This design was run with modified .lib files in place of the original ASAP7 PDK's. Gate delays, capacitances and power were changed (see the excerpt below), so these are not the results of the original ASAP7. The PDK's .lef, .gds and wire RC files are unchanged.

**src/rtl/kanade32_pkg.sv**
```systemverilog
// kanade32_pkg: shared types and constants for the kanade32 RAM arbiter.
//   RAM_DEPTH : number of words in the shared single-port RAM
//   resp_t    : tag of the read response due in the next cycle
//   port_t    : requester identity, also used as the round-robin pointer
package kanade32_pkg;
    localparam int RAM_DEPTH = 1024;
    typedef enum logic [1:0] {RESP_NONE, RESP_I, RESP_D} resp_t;
    typedef enum logic {PORT_I, PORT_D} port_t;
endpackage

```
**src/rtl/ram_arbiter_if.sv**
```systemverilog
// ram_arbiter_if: bundle of the fetch port, data port and RAM-side signals.
//   i_req/i_addr -> i_gnt/i_rvalid/i_rdata                  fetch port
//   d_req/d_we/d_addr/d_wdata -> d_gnt/d_rvalid/d_rdata     load/store port
//   ram_wren/ram_address/ram_data -> RAM, ram_q <- RAM      RAM side
//   modport slave  : the arbiter's view
//   modport master : the view of the environment around the arbiter
interface ram_arbiter_if #(
    parameter int ADDR_W = 30,
    parameter int DATA_W = 32
);
    logic              i_req;
    logic [ADDR_W-1:0] i_addr;
    logic              i_gnt;
    logic              i_rvalid;
    logic [DATA_W-1:0] i_rdata;
    logic              d_req;
    logic              d_we;
    logic [ADDR_W-1:0] d_addr;
    logic [DATA_W-1:0] d_wdata;
    logic              d_gnt;
    logic              d_rvalid;
    logic [DATA_W-1:0] d_rdata;
    logic              ram_wren;
    logic [ADDR_W-1:0] ram_address;
    logic [DATA_W-1:0] ram_data;
    logic [DATA_W-1:0] ram_q;

    modport slave (
        input  i_req, i_addr, d_req, d_we, d_addr, d_wdata, ram_q,
        output i_gnt, i_rvalid, i_rdata, d_gnt, d_rvalid, d_rdata,
               ram_wren, ram_address, ram_data
    );

    modport master (
        output i_req, i_addr, d_req, d_we, d_addr, d_wdata, ram_q,
        input  i_gnt, i_rvalid, i_rdata, d_gnt, d_rvalid, d_rdata,
               ram_wren, ram_address, ram_data
    );
endinterface

```
**src/rtl/ram_arbiter_arb2.sv**
```systemverilog
// arb2_rr: two-requester grant unit (bit 0 = fetch port, bit 1 = data port).
//   req[1:0]  in  active requests
//   prio      in  port that wins when both request
//   gnt[1:0]  out one-hot grant (or zero when idle)
//   prio_nxt  out pointer after this cycle: the loser of a conflict, else prio
// A lone requester always wins; prio only decides conflicts.
module arb2_rr
    import kanade32_pkg::*;
(
    input  logic [1:0] req,
    input  port_t      prio,
    output logic [1:0] gnt,
    output port_t      prio_nxt
);
    logic both;

    assign both = &req;

    always_comb begin
        gnt      = both ? ((prio == PORT_D) ? 2'b10 : 2'b01) : req;
        prio_nxt = both ? ((prio == PORT_D) ? PORT_I : PORT_D) : prio;
    end
endmodule

```
**src/rtl/ram_arbiter.sv**
```systemverilog
// ram_arbiter: shares one single-port RAM between the fetch (I) and data (D) ports.
//   clk    in  system clock, rising edge
//   rst_n  in  asynchronous active-low reset
//   bus    ram_arbiter_if.slave: request/grant/response ports and RAM lines
// Build option RAM_ARB_RR_EN: when defined, conflicts are resolved round-robin;
// otherwise D always beats I and no priority register exists.
// Reads return on ram_q one cycle after the grant; the resp tag remembers
// which port that data belongs to.
module ram_arbiter
    import kanade32_pkg::*;
#(
    parameter int ADDR_W = 30,
    parameter int DATA_W = 32
)(
    input  logic         clk,
    input  logic         rst_n,
    ram_arbiter_if.slave bus
);
    logic [1:0]        req;
    logic [1:0]        gnt_raw;
    logic [1:0]        gnt;
    port_t             prio;
    port_t             prio_nxt;
    resp_t             resp;
    resp_t             resp_nxt;
    logic [ADDR_W-1:0] addr;
    logic [DATA_W-1:0] rdata;

    assign req = {bus.d_req, bus.i_req};

    arb2_rr u_arb (
        .req      (req),
        .prio     (prio),
        .gnt      (gnt_raw),
        .prio_nxt (prio_nxt)
    );

    // Grants are combinational, so they must be masked while reset is held.
    assign gnt = rst_n ? gnt_raw : 2'b00;

`ifdef RAM_ARB_RR_EN
    // prio_nxt already equals prio unless both ports requested.
    always_ff @(posedge clk or negedge rst_n) begin
        if (!rst_n)
            prio <= PORT_D;
        else
            prio <= prio_nxt;
    end
`else
    logic unused_prio;

    assign prio        = PORT_D;
    assign unused_prio = prio_nxt;
`endif

    always_ff @(posedge clk or negedge rst_n) begin
        if (!rst_n)
            resp <= RESP_NONE;
        else
            resp <= resp_nxt;
    end

    // Stores produce no response.
    always_comb
        resp_nxt = gnt[0] ? RESP_I : (gnt[1] && !bus.d_we) ? RESP_D : RESP_NONE;

    // With no winner the fetch address is presented anyway.
    assign addr  = gnt[1] ? bus.d_addr : bus.i_addr;
    assign rdata = bus.ram_q;

    assign bus.i_gnt       = gnt[0];
    assign bus.d_gnt       = gnt[1];
    assign bus.ram_wren    = gnt[1] & bus.d_we;
    assign bus.ram_address = addr;
    assign bus.ram_data    = bus.d_wdata;
    assign bus.i_rvalid    = (resp == RESP_I);
    assign bus.d_rvalid    = (resp == RESP_D);
    assign bus.i_rdata     = rdata;
    assign bus.d_rdata     = rdata;
endmodule

```
**src/flat_wrapper.sv**
```systemverilog
// flat-port wrapper written by rule: the top's interface ports become plain ports
module ram_arbiter_flat import kanade32_pkg::*;
#(
    parameter int ADDR_W = 30,
    parameter int DATA_W = 32
)
  (clk, rst_n, bus_i_req, bus_i_addr, bus_d_req, bus_d_we, bus_d_addr, bus_d_wdata, bus_ram_q, bus_i_gnt, bus_i_rvalid, bus_i_rdata, bus_d_gnt, bus_d_rvalid, bus_d_rdata, bus_ram_wren, bus_ram_address, bus_ram_data);
  ram_arbiter_if #(.ADDR_W(ADDR_W), .DATA_W(DATA_W)) bus_i ();
  input  logic clk;
  input  logic rst_n;
  input wire logic [$bits(bus_i.i_req)-1:0] bus_i_req;
  input wire logic [$bits(bus_i.i_addr)-1:0] bus_i_addr;
  input wire logic [$bits(bus_i.d_req)-1:0] bus_d_req;
  input wire logic [$bits(bus_i.d_we)-1:0] bus_d_we;
  input wire logic [$bits(bus_i.d_addr)-1:0] bus_d_addr;
  input wire logic [$bits(bus_i.d_wdata)-1:0] bus_d_wdata;
  input wire logic [$bits(bus_i.ram_q)-1:0] bus_ram_q;
  output wire logic [$bits(bus_i.i_gnt)-1:0] bus_i_gnt;
  output wire logic [$bits(bus_i.i_rvalid)-1:0] bus_i_rvalid;
  output wire logic [$bits(bus_i.i_rdata)-1:0] bus_i_rdata;
  output wire logic [$bits(bus_i.d_gnt)-1:0] bus_d_gnt;
  output wire logic [$bits(bus_i.d_rvalid)-1:0] bus_d_rvalid;
  output wire logic [$bits(bus_i.d_rdata)-1:0] bus_d_rdata;
  output wire logic [$bits(bus_i.ram_wren)-1:0] bus_ram_wren;
  output wire logic [$bits(bus_i.ram_address)-1:0] bus_ram_address;
  output wire logic [$bits(bus_i.ram_data)-1:0] bus_ram_data;
  assign bus_i.i_req = bus_i_req;
  assign bus_i.i_addr = bus_i_addr;
  assign bus_i.d_req = bus_d_req;
  assign bus_i.d_we = bus_d_we;
  assign bus_i.d_addr = bus_d_addr;
  assign bus_i.d_wdata = bus_d_wdata;
  assign bus_i.ram_q = bus_ram_q;
  assign bus_i_gnt = bus_i.i_gnt;
  assign bus_i_rvalid = bus_i.i_rvalid;
  assign bus_i_rdata = bus_i.i_rdata;
  assign bus_d_gnt = bus_i.d_gnt;
  assign bus_d_rvalid = bus_i.d_rvalid;
  assign bus_d_rdata = bus_i.d_rdata;
  assign bus_ram_wren = bus_i.ram_wren;
  assign bus_ram_address = bus_i.ram_address;
  assign bus_ram_data = bus_i.ram_data;
  ram_arbiter #(.ADDR_W(ADDR_W), .DATA_W(DATA_W)) u_core (.clk(clk), .rst_n(rst_n), .bus(bus_i));
endmodule
```
**config.mk**
```make
export PLATFORM = asap7
export DESIGN_NAME = ram_arbiter_flat
export DESIGN_NICKNAME = d
export VERILOG_FILES = /design/src/rtl/kanade32_pkg.sv /design/src/rtl/ram_arbiter_if.sv /design/src/rtl/ram_arbiter_arb2.sv /design/src/rtl/ram_arbiter.sv /design/src/flat_wrapper.sv
export SDC_FILE = /design/constraint.sdc
export NUM_CORES = 1
export LEC_CHECK = 0
export BC_NLDM_LIB_FILES = /design/modified/asap7sc7p5t_AO_RVT_FF_nldm_211120.lib /design/modified/asap7sc7p5t_INVBUF_RVT_FF_nldm_220122.lib /design/modified/asap7sc7p5t_OA_RVT_FF_nldm_211120.lib /design/modified/asap7sc7p5t_SIMPLE_RVT_FF_nldm_211120.lib /design/modified/asap7sc7p5t_SEQ_RVT_FF_nldm_220123.lib
export BUFFER_PORTS_ARGS = -buffer_cell BUFx2_ASAP7_75t_R
export CORE_MARGIN = 1.2
export CORE_UTILIZATION = 25
export CORNER = BC
export DETAILED_ROUTE_END_ITERATION = 16
export PLACE_DENSITY = 0.81
export REMOVE_ABC_BUFFERS = 1
export SYNTH_ARGS = -nofsm -noshare
export SYNTH_HDL_FRONTEND = slang
export SYNTH_SLANG_ARGS = --single-unit
```
**constraint.sdc**
```tcl
# times in ps, capacitances in fF
create_clock -name clk -period 100 [get_ports clk]
set_input_delay 15 -clock clk [delete_from_list [all_inputs] [get_ports clk]]
set_output_delay 15 -clock clk [all_outputs]
set_load 2 [all_outputs]
```
**asap7_excerpts/config.mk**
```make
# Excerpt of asap7/config.mk
# The design's config.mk overrides what is set with ?=.
export DONT_USE_CELLS          = *x1p*_ASAP7* *xp*_ASAP7*
export DONT_USE_CELLS          += SDF* ICG*
export PLACE_DENSITY ?= 0.60
export MIN_ROUTING_LAYER       ?= M2
export MIN_CLK_ROUTING_LAYER   ?= M4
export MAX_ROUTING_LAYER       ?= M7
```
**asap7_excerpts/tech.lef**
```lef
# Excerpt of asap7/lef/asap7_tech_1x_201209.lef
LAYER M1
  TYPE ROUTING ;
  DIRECTION VERTICAL ;
  PITCH 0.036 ;
  WIDTH 0.018 ;
END M1
LAYER M2
  TYPE ROUTING ;
  DIRECTION HORIZONTAL ;
  WIDTH 0.018 ;
  PITCH 0.045 0.036 ;
END M2
LAYER M3
  TYPE ROUTING ;
  DIRECTION VERTICAL ;
  PITCH 0.036 ;
  WIDTH 0.018 ;
END M3
LAYER M4
  TYPE ROUTING ;
  DIRECTION HORIZONTAL ;
  PITCH 0.048 ;
  WIDTH 0.024 ;
END M4
LAYER M5
  TYPE ROUTING ;
  DIRECTION VERTICAL ;
  PITCH 0.048 ;
  WIDTH 0.024 ;
END M5
LAYER M6
  TYPE ROUTING ;
  DIRECTION HORIZONTAL ;
  PITCH 0.064 ;
  WIDTH 0.032 ;
END M6
LAYER M7
  TYPE ROUTING ;
  DIRECTION VERTICAL ;
  PITCH 0.064 ;
  WIDTH 0.032 ;
  TYPE ROUTING ;
  DIRECTION VERTICAL ;
END M7
# Excerpt of asap7/lef/asap7sc7p5t_28_R_1x_220121a.lef
SITE asap7sc7p5t
  CLASS CORE ;
  SIZE 0.054 BY 0.270 ;
END asap7sc7p5t
```
**asap7_excerpts/setRC.tcl**
```tcl
# Excerpt of asap7/setRC.tcl
# Resistance in kohm and capacitance in fF, per um of wire. Final timing uses extracted values instead.
set_layer_rc -layer M2 -resistance 4.62311E-02 -capacitance 1.84542E-01
set_layer_rc -layer M3 -resistance 3.63251E-02 -capacitance 1.53955E-01
set_layer_rc -layer M4 -resistance 2.03083E-02 -capacitance 1.89434E-01
set_layer_rc -layer M5 -resistance 1.93005E-02 -capacitance 1.71593E-01
set_layer_rc -layer M6 -resistance 1.18619E-02 -capacitance 1.76146E-01
set_layer_rc -layer M7 -resistance 1.25311E-02 -capacitance 1.47030E-01
set_wire_rc -signal -resistance 3.23151E-02 -capacitance 1.73323E-01
set_wire_rc -clock -resistance 5.13971E-02 -capacitance 1.44549E-01
```
**asap7_excerpts/modified/cells.lib**
```liberty
/* modified .lib: these are not the original PDK's values */
/* Excerpt of the modified library that the flow read. Cells: for some kinds of gate, the type with
   the most instances after synthesis of the first run. Some cells of the worst setup path after
   synthesis of the first run are included. Some of that path's arcs have their delay table, with
   only the index points near the path's slews and loads. Where several tables fit an arc's edges,
   the slowest sets its delay; tables that set no delay on this path are left out. The other tables
   are samples, cut to their first index points. Units and nominal conditions, the same in each
   file, are given once. Other cells, attributes and tables are omitted. */
/* /design/modified/asap7sc7p5t_AO_RVT_FF_nldm_211120.lib (modified) */
library (asap7sc7p5t_AO_RVT_FF_nldm_211120) {
  delay_model : table_lookup;
  capacitive_load_unit (1,ff);
  leakage_power_unit : "1pW";
  time_unit : "1ps";
  voltage_unit : "1V";
  input_threshold_pct_fall : 50;
  input_threshold_pct_rise : 50;
  nom_voltage : 0.77;
  output_threshold_pct_fall : 50;
  output_threshold_pct_rise : 50;
  slew_lower_threshold_pct_fall : 10;
  slew_lower_threshold_pct_rise : 10;
  slew_upper_threshold_pct_fall : 90;
  slew_upper_threshold_pct_rise : 90;
  lu_table_template (delay_template_7x7_x1) {
    variable_1 : input_net_transition;
    variable_2 : total_output_net_capacitance;
  }
  power_lut_template (power_template_7x7_x1) {
    variable_1 : input_transition_time;
    variable_2 : total_output_net_capacitance;
  }
  cell (AO21x2_ASAP7_75t_R) {
    area : 0.10206;
    leakage_power () {
      value : 133.254;
    }
    pin (Y) {
      direction : output;
      function : "(A1 * A2) + (B)";
      max_capacitance : 92.16;
      timing () {
        related_pin : "B";
        timing_sense : positive_unate;
        timing_type : combinational;
        when : "(!A1 * A2)";
        cell_rise (delay_template_7x7_x1) {
          index_1 ("10, 20, 40");
          index_2 ("1.44, 2.88, 5.76");
          values ( \
            "16.0753, 18.7889, 23.6599", \
            "19.1717, 21.9184, 26.8049", \
            "23.3944, 26.1977, 31.1482" \
          );
        }
      }
      internal_power () {
        related_pin : "B";
        when : "(!A1 * !A2)";
        rise_power (power_template_7x7_x1) {
          index_1 ("5, 10");
          index_2 ("1.44, 2.88");
          values ( \
            "0.279891, 0.293905", \
            "0.265712, 0.276483" \
          );
        }
      }
    }
    pin (A1) {
      direction : input;
      capacitance : 0.483315;
    }
    pin (A2) {
      direction : input;
      capacitance : 0.495735;
    }
    pin (B) {
      direction : input;
      capacitance : 0.495933;
    }
  }
}
/* /design/modified/asap7sc7p5t_INVBUF_RVT_FF_nldm_220122.lib (modified) */
library (asap7sc7p5t_INVBUF_RVT_FF_nldm_211120) {
  lu_table_template (delay_template_7x7_x1) {
    variable_1 : input_net_transition;
    variable_2 : total_output_net_capacitance;
  }
  power_lut_template (power_template_7x7_x1) {
    variable_1 : input_transition_time;
    variable_2 : total_output_net_capacitance;
  }
  cell (BUFx2_ASAP7_75t_R) {
    area : 0.0729;
    leakage_power () {
      value : 173.087;
    }
    pin (Y) {
      direction : output;
      function : "A";
      max_capacitance : 92.16;
      internal_power () {
        related_pin : "A";
        rise_power (power_template_7x7_x1) {
          index_1 ("5, 10");
          index_2 ("1.44, 2.88, 5.76");
          values ( \
            "0.184752, 0.193183, 0.202132", \
            "0.179222, 0.186563, 0.195082" \
          );
        }
      }
    }
    pin (A) {
      direction : input;
      capacitance : 0.380848;
    }
  }
  cell (BUFx6f_ASAP7_75t_R) {
    area : 0.1458;
    pin (Y) {
      direction : output;
      function : "A";
      max_capacitance : 184.32;
      timing () {
        related_pin : "A";
        timing_sense : positive_unate;
        timing_type : combinational;
        cell_rise (delay_template_7x7_x1) {
          index_1 ("5, 10");
          index_2 ("2.88, 5.76");
          values ( \
            "12.8565, 14.81", \
            "14.6685, 16.6121" \
          );
        }
      }
    }
    pin (A) {
      direction : input;
      capacitance : 0.879886;
    }
  }
  cell (INVx1_ASAP7_75t_R) {
    area : 0.04374;
    leakage_power () {
      value : 71.4295;
    }
    pin (Y) {
      direction : output;
      function : "!A";
      max_capacitance : 46.08;
      timing () {
        related_pin : "A";
        timing_sense : negative_unate;
        timing_type : combinational;
        cell_rise (delay_template_7x7_x1) {
          index_1 ("5, 10");
          index_2 ("0.72, 1.44, 2.88");
          values ( \
            "4.94214, 6.82132, 10.5011", \
            "6.34855, 8.42151, 12.0847" \
          );
        }
      }
    }
    pin (A) {
      direction : input;
      capacitance : 0.60167;
    }
  }
}
/* /design/modified/asap7sc7p5t_SIMPLE_RVT_FF_nldm_211120.lib (modified) */
library (asap7sc7p5t_SIMPLE_RVT_FF_nldm_250407) {
  lu_table_template (delay_template_7x7) {
    variable_1 : input_net_transition;
    variable_2 : total_output_net_capacitance;
  }
  power_lut_template (power_template_7x7) {
    variable_1 : input_transition_time;
    variable_2 : total_output_net_capacitance;
  }
  cell (AND3x1_ASAP7_75t_R) {
    area : 0.08748;
    cell_leakage_power : 137.347;
    leakage_power () {
      value : 137.347;
    }
    pin (Y) {
      direction : output;
      function : "(A * B * C)";
      max_capacitance : 46.08;
      timing () {
        related_pin : "B";
        timing_sense : positive_unate;
        timing_type : combinational;
        cell_rise (delay_template_7x7) {
          index_1 ("5, 10");
          index_2 ("0.72, 1.44, 2.88");
          values ( \
            "26.1651, 30.2281, 37.1684", \
            "27.641, 31.6923, 38.6395" \
          );
        }
      }
      internal_power () {
        related_pin : "C";
        rise_power (power_template_7x7) {
          index_1 ("5, 10");
          index_2 ("0.72, 1.44, 2.88");
          values ( \
            "0.336776, 0.345922, 0.356958", \
            "0.326846, 0.335893, 0.346963" \
          );
        }
      }
    }
    pin (A) {
      direction : input;
      capacitance : 0.516124;
    }
    pin (B) {
      direction : input;
      capacitance : 0.483833;
    }
    pin (C) {
      direction : input;
      capacitance : 0.509879;
    }
  }
  cell (NAND2x2_ASAP7_75t_R) {
    area : 0.1458;
    cell_leakage_power : 204.466;
    leakage_power () {
      value : 204.466;
    }
    pin (Y) {
      direction : output;
      function : "(!A) + (!B)";
      max_capacitance : 92.16;
      timing () {
        related_pin : "A";
        timing_sense : negative_unate;
        timing_type : combinational;
        cell_rise (delay_template_7x7) {
          index_1 ("5, 10, 20");
          index_2 ("1.44, 2.88");
          values ( \
            "9.78183, 12.3442", \
            "11.8727, 14.4507", \
            "15.526, 18.6117" \
          );
        }
      }
    }
    pin (A) {
      direction : input;
      capacitance : 1.49035;
    }
    pin (B) {
      direction : input;
      capacitance : 1.57745;
    }
  }
  cell (NOR2x1_ASAP7_75t_R) {
    area : 0.08748;
    cell_leakage_power : 77.9839;
    leakage_power () {
      value : 77.9839;
    }
    pin (Y) {
      direction : output;
      function : "(!A * !B)";
      max_capacitance : 46.08;
      timing () {
        related_pin : "A";
        timing_sense : negative_unate;
        timing_type : combinational;
        cell_rise (delay_template_7x7) {
          index_1 ("5, 10");
          index_2 ("0.72, 1.44, 2.88");
          values ( \
            "7.48223, 9.5654, 13.6398", \
            "8.8262, 10.9759, 15.0707" \
          );
        }
      }
    }
    pin (A) {
      direction : input;
      capacitance : 1.00228;
    }
    pin (B) {
      direction : input;
      capacitance : 1.01585;
    }
  }
  cell (TIEHIx1_ASAP7_75t_R) {
    area : 0.04374;
    cell_leakage_power : 1.13295;
    leakage_power () {
      value : 1.13295;
    }
    pin (H) {
      direction : output;
      function : "1";
    }
  }
}
/* /design/modified/asap7sc7p5t_SEQ_RVT_FF_nldm_220123.lib (modified) */
library (asap7sc7p5t_SEQ_RVT_FF_nldm_220123) {
  lu_table_template (delay_template_7x7) {
    variable_1 : input_net_transition;
    variable_2 : total_output_net_capacitance;
  }
  cell (DFFASRHQNx1_ASAP7_75t_R) {
    area : 0.37908;
    leakage_power () {
      value : 202.111;
    }
    pin (QN) {
      direction : output;
      function : "IQN";
      max_capacitance : 46.08;
      timing () {
        related_pin : "CLK";
        timing_sense : non_unate;
        timing_type : rising_edge;
        cell_rise (delay_template_7x7) {
          index_1 ("5, 10, 20");
          index_2 ("0.72, 1.44, 2.88");
          values ( \
            "34.7273, 38.0473, 43.5271", \
            "36.1515, 39.4809, 44.9634", \
            "38.6968, 42.0266, 47.5086" \
          );
        }
      }
    }
    pin (CLK) {
      direction : input;
      capacitance : 0.483026;
    }
    pin (D) {
      direction : input;
      capacitance : 0.598492;
    }
    pin (RESETN) {
      direction : input;
      capacitance : 0.770793;
    }
    pin (SETN) {
      direction : input;
      capacitance : 1.11788;
    }
    ff (IQN,IQNN) {
      clear : "!SETN";
      clocked_on : "CLK";
      next_state : "!D";
      preset : "!RESETN";
    }
  }
}
```
# results with the modified .lib
Cells and area after synthesis of the first run, for the excerpt's cell types
- cells by type (library cell ; count ; area (µm²)):
    BUFx2 ; 96 ; 6.998
    AND3x1 ; 32 ; 2.799
    AO21x2 ; 28 ; 2.858
    BUFx6f ; 4 ; 0.583
    INVx1 ; 3 ; 0.131
    DFFASRHQNx1 ; 2 ; 0.758
    NOR2x1 ; 2 ; 0.175
    NAND2x2 ; 1 ; 0.146
    TIEHIx1 ; 1 ; 0.044
    types not in the excerpt (4) ; 10 ; 1.575
    total ; 179 ; 16.067

Cell delays on the worst setup path before layout of the first run
Ideal clock, no wire load.
- kind: in2out
- input arrival: 15.0 ps
- arcs (library cell ; arc ; transitions ; slew at the input (ps) ; fanout ; load (fF) ; cell delay (ps) ; output arrival (ps)):
    BUFx6f ; A -> Y ; rise -> rise ; 0.0 ; 6 ; 5.10 ; 12.6 ; 27.6
    BUFx6f ; A -> Y ; rise -> rise ; 9.7 ; 10 ; 4.96 ; 16.0 ; 43.5
    AND3x1 ; B -> Y ; rise -> rise ; 9.6 ; 1 ; 0.49 ; 26.2 ; 69.7
    AO21x2 ; B -> Y ; rise -> rise ; 12.1 ; 1 ; 2.00 ; 17.8 ; 87.5
- arrival: 87.5 ps
- data required time: 85.0 ps
- setup slack: -2.5 ps

# results with the modified .lib
==> metrics.yaml, run 1 <==
die:
  fp.dieW_um: 10.4
  die_area_um2: 108
  rows: 29
  ioPinCount: 260
  dieHeight_um: 10.4
  core_area_um2: 62.2
  initial_core_util_pct: 25.8
worst_hold_path:
  holdCritStartpoint: "bus_d_we"
  hold_path.class: "input pin to register"
  holdPathStages: 3
  min_to: "u_core.resp[1]"
cells_and_area:
  largest_reg_flops: 2
  drive_above_1_share_pct: 79.2
  top_register: "u_core.resp"
  largestRegisters: "u_core.resp: 2 flops"
  post-route-util_pct: 37.2
  synthToLayoutAreaGrowth_pct: 43.8
  fillers: 302
  fin_cells: 255
  num_antenna_cells: 0
  nNetsFinal: 328
clocking:
  cts_tree: "built"
  htreeDepth: 1
  cts_root_buf: "BUFx2"
  cts_num_sinks: 2
  cts_buffers: 3
  cts.reportedPaths.clkPinSlew_ps: 6
  cts_buffer_depth: 2
logic_synthesis:
  synth_ff_type: "DFFASRHQNx1"
  synthTopCellsByArea: "BUFx2 (44%), AO21x2 (18%), AND3x1 (17%)"
  post-synth-top-area-fraction_pct: 43.6
  ys_types: 13
  yosysMostFrequentCell: "BUFx2"
  ys_seq_area_share_pct: 4.72
  netlist_top_cells_count: "BUFx2 (96), AND3x1 (32), AO21x2 (28), BUFx12f (4), BUFx6f (4)"
  async_flop_share_pct: 100
  ys.warnings.count: 1
  syn_avg_cell_area_um2: 0.0898
  synth_largest_area_cell: "BUFx2"
  synth_seq_cells: 2
  syn_inst: 179
  netlist_area_um2: 16.1
critical_path:
  path_class: "register to output port"
  crit_arrival_ps: 109
  cp_num_buf_inv: 2
  crit_path_end_kind: "output port"
  cp-start-kind: "register"
  crit_family: "flip-flops"
  cp_cell_sequence: "INVx1, AND2x2, BUFx6f"
  slowest_delay_ps: 35
  crit_slowest_cell: "DFFASRHQNx1"
  path_max_fanout: 2
  cp.required_ps: 85
power_and_ir_drop:
  seqPwrFrac_pct: 8.1
  p_int_uw: 272
  peakVddDrop_v: 0.00202
  p_leak_uw: 0.0311
  combPwrFrac_pct: 79.9
  power_uw: 386
  power_frac_clock_pct: 12.0
  swShare_pct: 29.5
  cellPowerDensity_mw_per_mm2: 16700
  p_sw_uw: 114
global_routing:
  grt_usage_pct: 14.1
  grt_max_degree: 9
  grt_pass1_vias: 1650
  grt_pass1_wl_um: 1610
  overflow: 0
timing:
  tightestPinTransition_ps: 27.9
  setup_ws_ps: -24.1
  hold_viol: 0
  timing.final.crit_share_pct: 124
  fmax_mhz: 8050
  post-route-min-period_ps: 124
  finalSetupViolCount: 35
  finalMaxSlewViolations: 0
  whs_ps: 12.0
  rsz0062_at_grt: "yes"
  relSlewSlack_pct: 91.3
detailed_routing:
  drt_first_iter_violations: 61
  routed_wl_um: 1320
  final_antenna_net_count: 0
  wl_per_cell_um: 5.16
  vias: 1640
  remaining_drc_errors: 0
  firstDrtPassIters: 3
  viasPerCell: 6.43
placement:
  dp_hpwl_um: 1160
  globalplace.congestion: 0.630
  io_buffers: 99
  dp_cells: 241
status:
  status: "finished, violations left"
  violations: "negative setup slack"
run:
  maxCapViolCount: 0
## cells in the final DEF, fill, tap and decap left out, types with 2 or more instances in the layout
| master | netlist | routed |
|---|---|---|
| AO21x1 | 2 | 2 |
| NOR2x1 | 2 | 2 |
| BUFx12f | 4 | 12 |
| BUFx6f | 4 | 37 |
| DFFASRHQNx1 | 2 | 2 |
| BUFx2 | 96 | 66 |
| INVx3 | 0 | 2 |
| AND3x1 | 32 | 32 |
| TIEHIx1 | 1 | 2 |
| AO21x2 | 28 | 28 |
| BUFx3 | 3 | 9 |
## worst max-delay path by stage
stage	startpoint	to	slack (ps)	cells after the start
6_report	u_core.resp[0]	bus_i_rvalid	-24	3
3_3_place_gp	rst_n	bus_ram_address[22]	-33	5
5_1_grt	u_core.resp[0]	bus_i_rvalid	-28	3
3_5_place_dp	rst_n	bus_ram_address[22]	-33	5
2_1_floorplan	bus_d_req	bus_ram_address[0]	4	2
4_1_cts	u_core.resp[0]	bus_i_rvalid	-25	3
## through the flow
| stage | cell area, µm² | setup slack [ps] | TNS (ps) |
|---|---|---|---|
| 3_3_place_gp | 17.4 | -32.8 | -975 |
| 4_1_cts | 22.4 | -25.3 | -586 |
| 3_5_place_dp | 17.4 | -33.5 | -988 |
| 2_1_floorplan | 7.22 | 3.70 | 0 |
| 5_1_grt | 23.1 | -28.3 | -757 |
| 6_report | 23.1 | -24.1 | -646 |
## per-layer routing
metal	GRT usage, %	vias up	wire length, µm
M1	-	522	-
M2	13.0	704	224
M3	13.0	202	277
M4	23.9	179	401
M5	22.6	27	366
M6	4.11	6	39
M7	0.749	-	7
## repair_timing
item	in CTS	in global routing
pin swaps	47	17
hold endpoints to repair	1	0
cloned	8	0
endpoints found under the setup margin	35	35
setup buffers	0	2
gates resized for setup	107	10
hold buffers	1	0
## area by class of cell
| type | instances | area, µm² | share of cell area (%) |
|---|---|---|---|
| Timing Repair Buffer | 121 | 13.9 | 60.3 |
| Multi-Input combinational cell | 66 | 6.24 | 27.0 |
| Tap cell | 58 | 1.69 | 7.32 |
| Sequential cell | 2 | 0.758 | 3.28 |
| Clock buffer | 3 | 0.219 | 0.946 |
| Inverter | 3 | 0.190 | 0.820 |
| Tie cell | 2 | 0.0875 | 0.379 |
## power groups by stage
| stage | sequential, µW | combinational [µW] | clock, µW |
|---|---|---|---|
| 2_1_floorplan | 31.5 | 99.6 | 0 |
| 6_report | 31.1 | 309 | 46.4 |
| 5_1_grt | 31.2 | 320 | 49.8 |
| 3_5_place_dp | 31.5 | 216 | 0 |
| 3_3_place_gp | 31.4 | 214 | 0 |
| 4_1_cts | 31.1 | 300 | 46.9 |
## logic make-up after synthesis
kind of cell | share of synthesized area, %
flops | 4.72
other cells | 0.272
simple gates | 20.0
compound gates | 18.9
buf+inv | 56.2
Note: power is estimated with default switching activity, not from simulation.
==> run 2: changes to the inputs <==
Settings changed: CORE_UTILIZATION 25 to 27, CTS_BUF_LIST from default to BUFx8_ASAP7_75t_R, PLACE_DENSITY 0.81 to 0.83.
Clock period 100 ps to 140 ps, I/O delays scaled along.
# results with the modified .lib
==> run 2 against run 1 <==
Effect of this change: the run now ends clean; cell count is 3.1% lower; first-iteration DRC count is 44% lower; clock-buffer cell count unchanged; combinational power fell by 47%; critical path type unchanged; critical endpoint unchanged; largest cell class unchanged; largest power group unchanged.
==> metrics.yaml, run 2 (synthesis results as in run 1) <==
global_routing:
  grt_pass1_vias: 1500
  grt_max_degree: 15
  grt_pass1_wl_um: 1490
  grt_usage_pct: 14.3
  overflow: 0
timing:
  whs_ps: 10.3
  relSlewSlack_pct: 94.0
  hold_viol: 0
  finalMaxSlewViolations: 0
  tightestPinTransition_ps: 19.1
  timing.final.crit_share_pct: 98.5
  finalSetupViolCount: 0
  post-route-min-period_ps: 138
  fmax_mhz: 7250
  rsz0062_at_grt: "yes"
placement:
  globalplace.congestion: 0.605
  dp_cells: 238
  io_buffers: 99
  dp_hpwl_um: 1180
  dpl_cell_area_um2: 17.3
detailed_routing:
  viasPerCell: 6.33
  routed_wl_um: 1280
  firstDrtPassIters: 4
  routed-wl-m4_um: 402
  wl_per_cell_um: 5.17
  vias: 1564
  remaining_drc_errors: 0
  drt_first_iter_violations: 34
  final_antenna_net_count: 0
  wl_m3_um: 186
  wl_m2_um: 159
critical_path:
  cp.required_ps: 119
  cp_cell_sequence: "INVx1, AND2x2, BUFx6f"
  path_class: "register to output port"
  crit_slowest_cell: "DFFASRHQNx1"
  crit_arrival_ps: 117
  slowest_delay_ps: 35
  cp-start-kind: "register"
  crit_path_end_kind: "output port"
  path_max_fanout: 2
power_and_ir_drop:
  power_uw: 279
  p_leak_uw: 0.0215
  cellPowerDensity_mw_per_mm2: 14700
  peakVddDrop_v: 0.00234
cells_and_area:
  synthToLayoutAreaGrowth_pct: 18.0
  nNetsFinal: 322
  mostFrequentLayoutCells: "BUFx2 (89), AND3x1 (32), AO21x2 (28)"
  stdcell_area_um2: 19.0
  largestRegisters: "u_core.resp: 2 flops"
  largest_reg_flops: 2
  fin_cells: 247
  top_register: "u_core.resp"
  final_common_cell: "BUFx2"
  num_antenna_cells: 0
  drive_above_1_share_pct: 77.5
die:
  core_area_um2: 58.0
  rows: 28
  fp.dieW_um: 10.1
  dieHeight_um: 10.1
  ioPinCount: 260
  initial_core_util_pct: 27.7
  die_area_um2: 102
clocking:
  htreeDepth: 1
  cts_buffers: 3
  cts_root_buf: "BUFx8"
  cts_buffer_depth: 2
  cts_tree: "built"
  cts.reportedPaths.clkPinSlew_ps: 7
  cts_num_sinks: 2
worst_hold_path:
  hold_path.class: "input pin to register"
status:
  status: "finished, final reports clean"
run:
  maxCapViolCount: 0
[run 2: area by class of cell]
class	instances	area (µm²)
Clock buffer	3	0.525
Inverter	3	0.131
Sequential cell	2	0.758
Fill cell	308	39.0
Multi-Input combinational cell	66	6.24
Tap cell	56	1.63
Timing Repair Buffer	115	9.58
Tie cell	2	0.0875
[run 2: critical path, delay by kind of cell (launching register included)]
kind,cells,cell delay (ps)
buf+inv,2,23
flops,1,35
simple gates,1,24
[run 2: timing repair]
item                                    4_1_cts  5_1_grt
endpoints found under the setup margin       31       17
gates resized for setup                      18       13
endpoints found under the hold margin         1        0
setup buffers                                 0        0
gates cloned                                  5        0
pin swaps                                     0        3
hold buffers                                  1        0
[run 2: report_power, final]
part	total, µW	switching, µW	internal (µW)	leakage [µW]
Clock	91.5	12.9	78.7	0.000909
Sequential	22.3	0.359	21.9	0.000223
Combinational	165	61.3	104	0.0204
Total	279	74.5	204	0.0215
[run 2: metrics by stage]
| step | worst slack (ps) | utilization [%] | TNS (ps) |
|---|---|---|---|
| final | 2.11 | 32.7 | 0 |
| after CTS | 1.29 | 32.2 | 0 |
| after global placement | -3.76 | 29.8 | -73.0 |
| after floorplan | 31.7 | - | 0 |
| after detailed placement | -5.10 | 29.8 | -103 |
| after global routing | -1.07 | 32.7 | -1.51 |
[run 2: path summary, 6_finish.rpt]
check	slack, ps	start	to	depth (start not counted)
setup / recovery	2	u_core.resp[0]	bus_i_rvalid	3
min in group asynchronous	12	rst_n	u_core.resp[0]	3
max in group asynchronous	117	rst_n	u_core.resp[1]	3
hold / removal	10	bus_d_we	u_core.resp[1]	3
[run 2: per-layer routing]
metal	vias to the layer above	global-route usage, %	share of wire, %
M7	-	0	0
M6	6	4.43	3.2
M5	26	34.2	38
M4	199	23.7	31
M3	186	8.69	15
M2	637	9.69	12
M1	510	-	-
==> run 3: changes to the inputs <==
Settings changed: SETUP_SLACK_MARGIN from default to 20.0.
# results with the modified .lib
==> run 3 against run 2 <==
Effect of this change: critical path depth did not move; clock-buffer cell count did not move; combinational power rose by 32%; clock power barely moved; power rose by 19%; cell count rose by 2.0%; flip-flop and latch count did not move.
==> metrics.yaml, run 3 (synthesis results as in run 1) <==
timing:
  finalSetupViolCount: 0
  finalMaxSlewViolations: 0
  post-route-min-period_ps: 138
  setup_ws_ps: 2.02
  setup_tns_ps: 0
  relSlewSlack_pct: 91.7
  whs_ps: 10.3
  fmax_mhz: 7250
  hold_viol: 0
  timing.final.crit_share_pct: 98.6
  tightestPinTransition_ps: 26.5
  rsz0062_at_grt: "yes"
cells_and_area:
  final_common_cell: "BUFx2"
  top_register: "u_core.resp"
  largest_reg_flops: 2
  num_antenna_cells: 0
  drive_above_1_share_pct: 79.1
  mostFrequentLayoutCells: "BUFx2 (63), BUFx6f (35), AND3x1 (32)"
  fillers: 287
  synthToLayoutAreaGrowth_pct: 44.0
  stdcell_area_um2: 23.1
  largestRegisters: "u_core.resp: 2 flops"
  nNetsFinal: 327
detailed_routing:
  firstDrtPassIters: 4
  routed-wl-m4_um: 407
  viasPerCell: 6.29
  drt_first_iter_violations: 26
  vias: 1584
  final_antenna_net_count: 0
  remaining_drc_errors: 0
  wl_per_cell_um: 5.20
  routed_wl_um: 1310
  wl_m2_um: 164
  wl_m3_um: 210
die:
  ioPinCount: 260
  dieHeight_um: 10.1
  core_area_um2: 58.0
  die_area_um2: 102
  fp.dieW_um: 10.1
  initial_core_util_pct: 27.7
  rows: 28
placement:
  dpl_cell_area_um2: 17.3
  io_buffers: 99
  globalplace.congestion: 0.605
  dp_hpwl_um: 1180
  place_ws_ps: -5.10
critical_path:
  path_class: "register to output port"
  crit_slowest_cell: "DFFASRHQNx1"
  crit_path_end_kind: "output port"
  slowest_delay_ps: 35
  cp_cell_sequence: "INVx1, AND2x2, BUFx6f"
  path_max_fanout: 2
  cp.required_ps: 119
  crit_arrival_ps: 117
  cp-start-kind: "register"
global_routing:
  grt_pass1_wl_um: 1530
  grt_usage_pct: 14.6
  overflow: 0
  grt_max_degree: 15
  grt_pass1_vias: 1564
power_and_ir_drop:
  power_uw: 332
  cellPowerDensity_mw_per_mm2: 14300
  p_leak_uw: 0.0311
  peakVddDrop_v: 0.00249
clocking:
  cts_root_buf: "BUFx8"
  cts.reportedPaths.clkPinSlew_ps: 7
  cts_num_sinks: 2
  htreeDepth: 1
  cts_buffers: 3
  cts_buffer_depth: 2
  cts_tree: "built"
worst_hold_path:
  hold_path.class: "input pin to register"
run:
  maxCapViolCount: 0
status:
  status: "finished, final reports clean"
## run 3: changes by cell type in the layout (fill, tap and decap cells not counted), sizes merged
cell	before	now
BUF	118	123
## run 3: final timing paths
path | startpoint | endpoint | slack [ps] | cells past startpoint
max in group asynchronous | rst_n | u_core.resp[1] | 118 | 3
min in group asynchronous | rst_n | u_core.resp[0] | 11 | 3
max | u_core.resp[0] | bus_i_rvalid | 2 | 3
min | bus_d_we | u_core.resp[1] | 10 | 3
## run 3: repair_timing
item / 4_1_cts / 5_1_grt
endpoints found under the setup margin: 34 / 34
setup buffers: 1 / 1
pin swaps: 29 / 45
hold buffers: 1 / 0
hold endpoints to repair: 1 / 0
resized for setup: 99 / 15
gates cloned: 6 / 2
## run 3: routing by layer
metal  part of all wire (%)  vias up  GRT usage, %
M6                      3.1        6          4.43
M2                       13      641          9.76
M5                       37       26          34.3
M4                       31      204          23.9
M3                       16      187          9.89
M1                        -      520             -
M7                        0        -             0
## run 3: power breakdown
group | internal, µW | switching, µW | leakage (µW)
Combinational | 148 | 70.1 | 0.0300
Clock | 78.7 | 12.9 | 0.000909
Sequential | 21.9 | 0.356 | 0.000223
Total | 248 | 83.3 | 0.0311
## run 3: final cells by class
class	instances	area [µm²]	area share [%]
clock buffers	3	0.525	2.27
inverters	3	0.175	0.756
multi-input cells	66	6.24	27.0
flip-flops and latches	2	0.758	3.28
well taps	56	1.63	7.06
tie cells	2	0.0875	0.378
repair buffers	120	13.7	59.3
## run 3: stage by stage
step | utilization, % | std cells
floorplan | - | 73
detailed placement | 29.8 | 238
global placement | 29.8 | 238
finish | 39.9 | 252
CTS | 38.7 | 249
global route | 39.9 | 252
## run 3: worst max-delay path: cells and delay by family (launching register included)
kind                   cells  cell delay, ps
flip-flops                 1              35
buffers and inverters      2              23
AND/OR/NAND/NOR            1              25
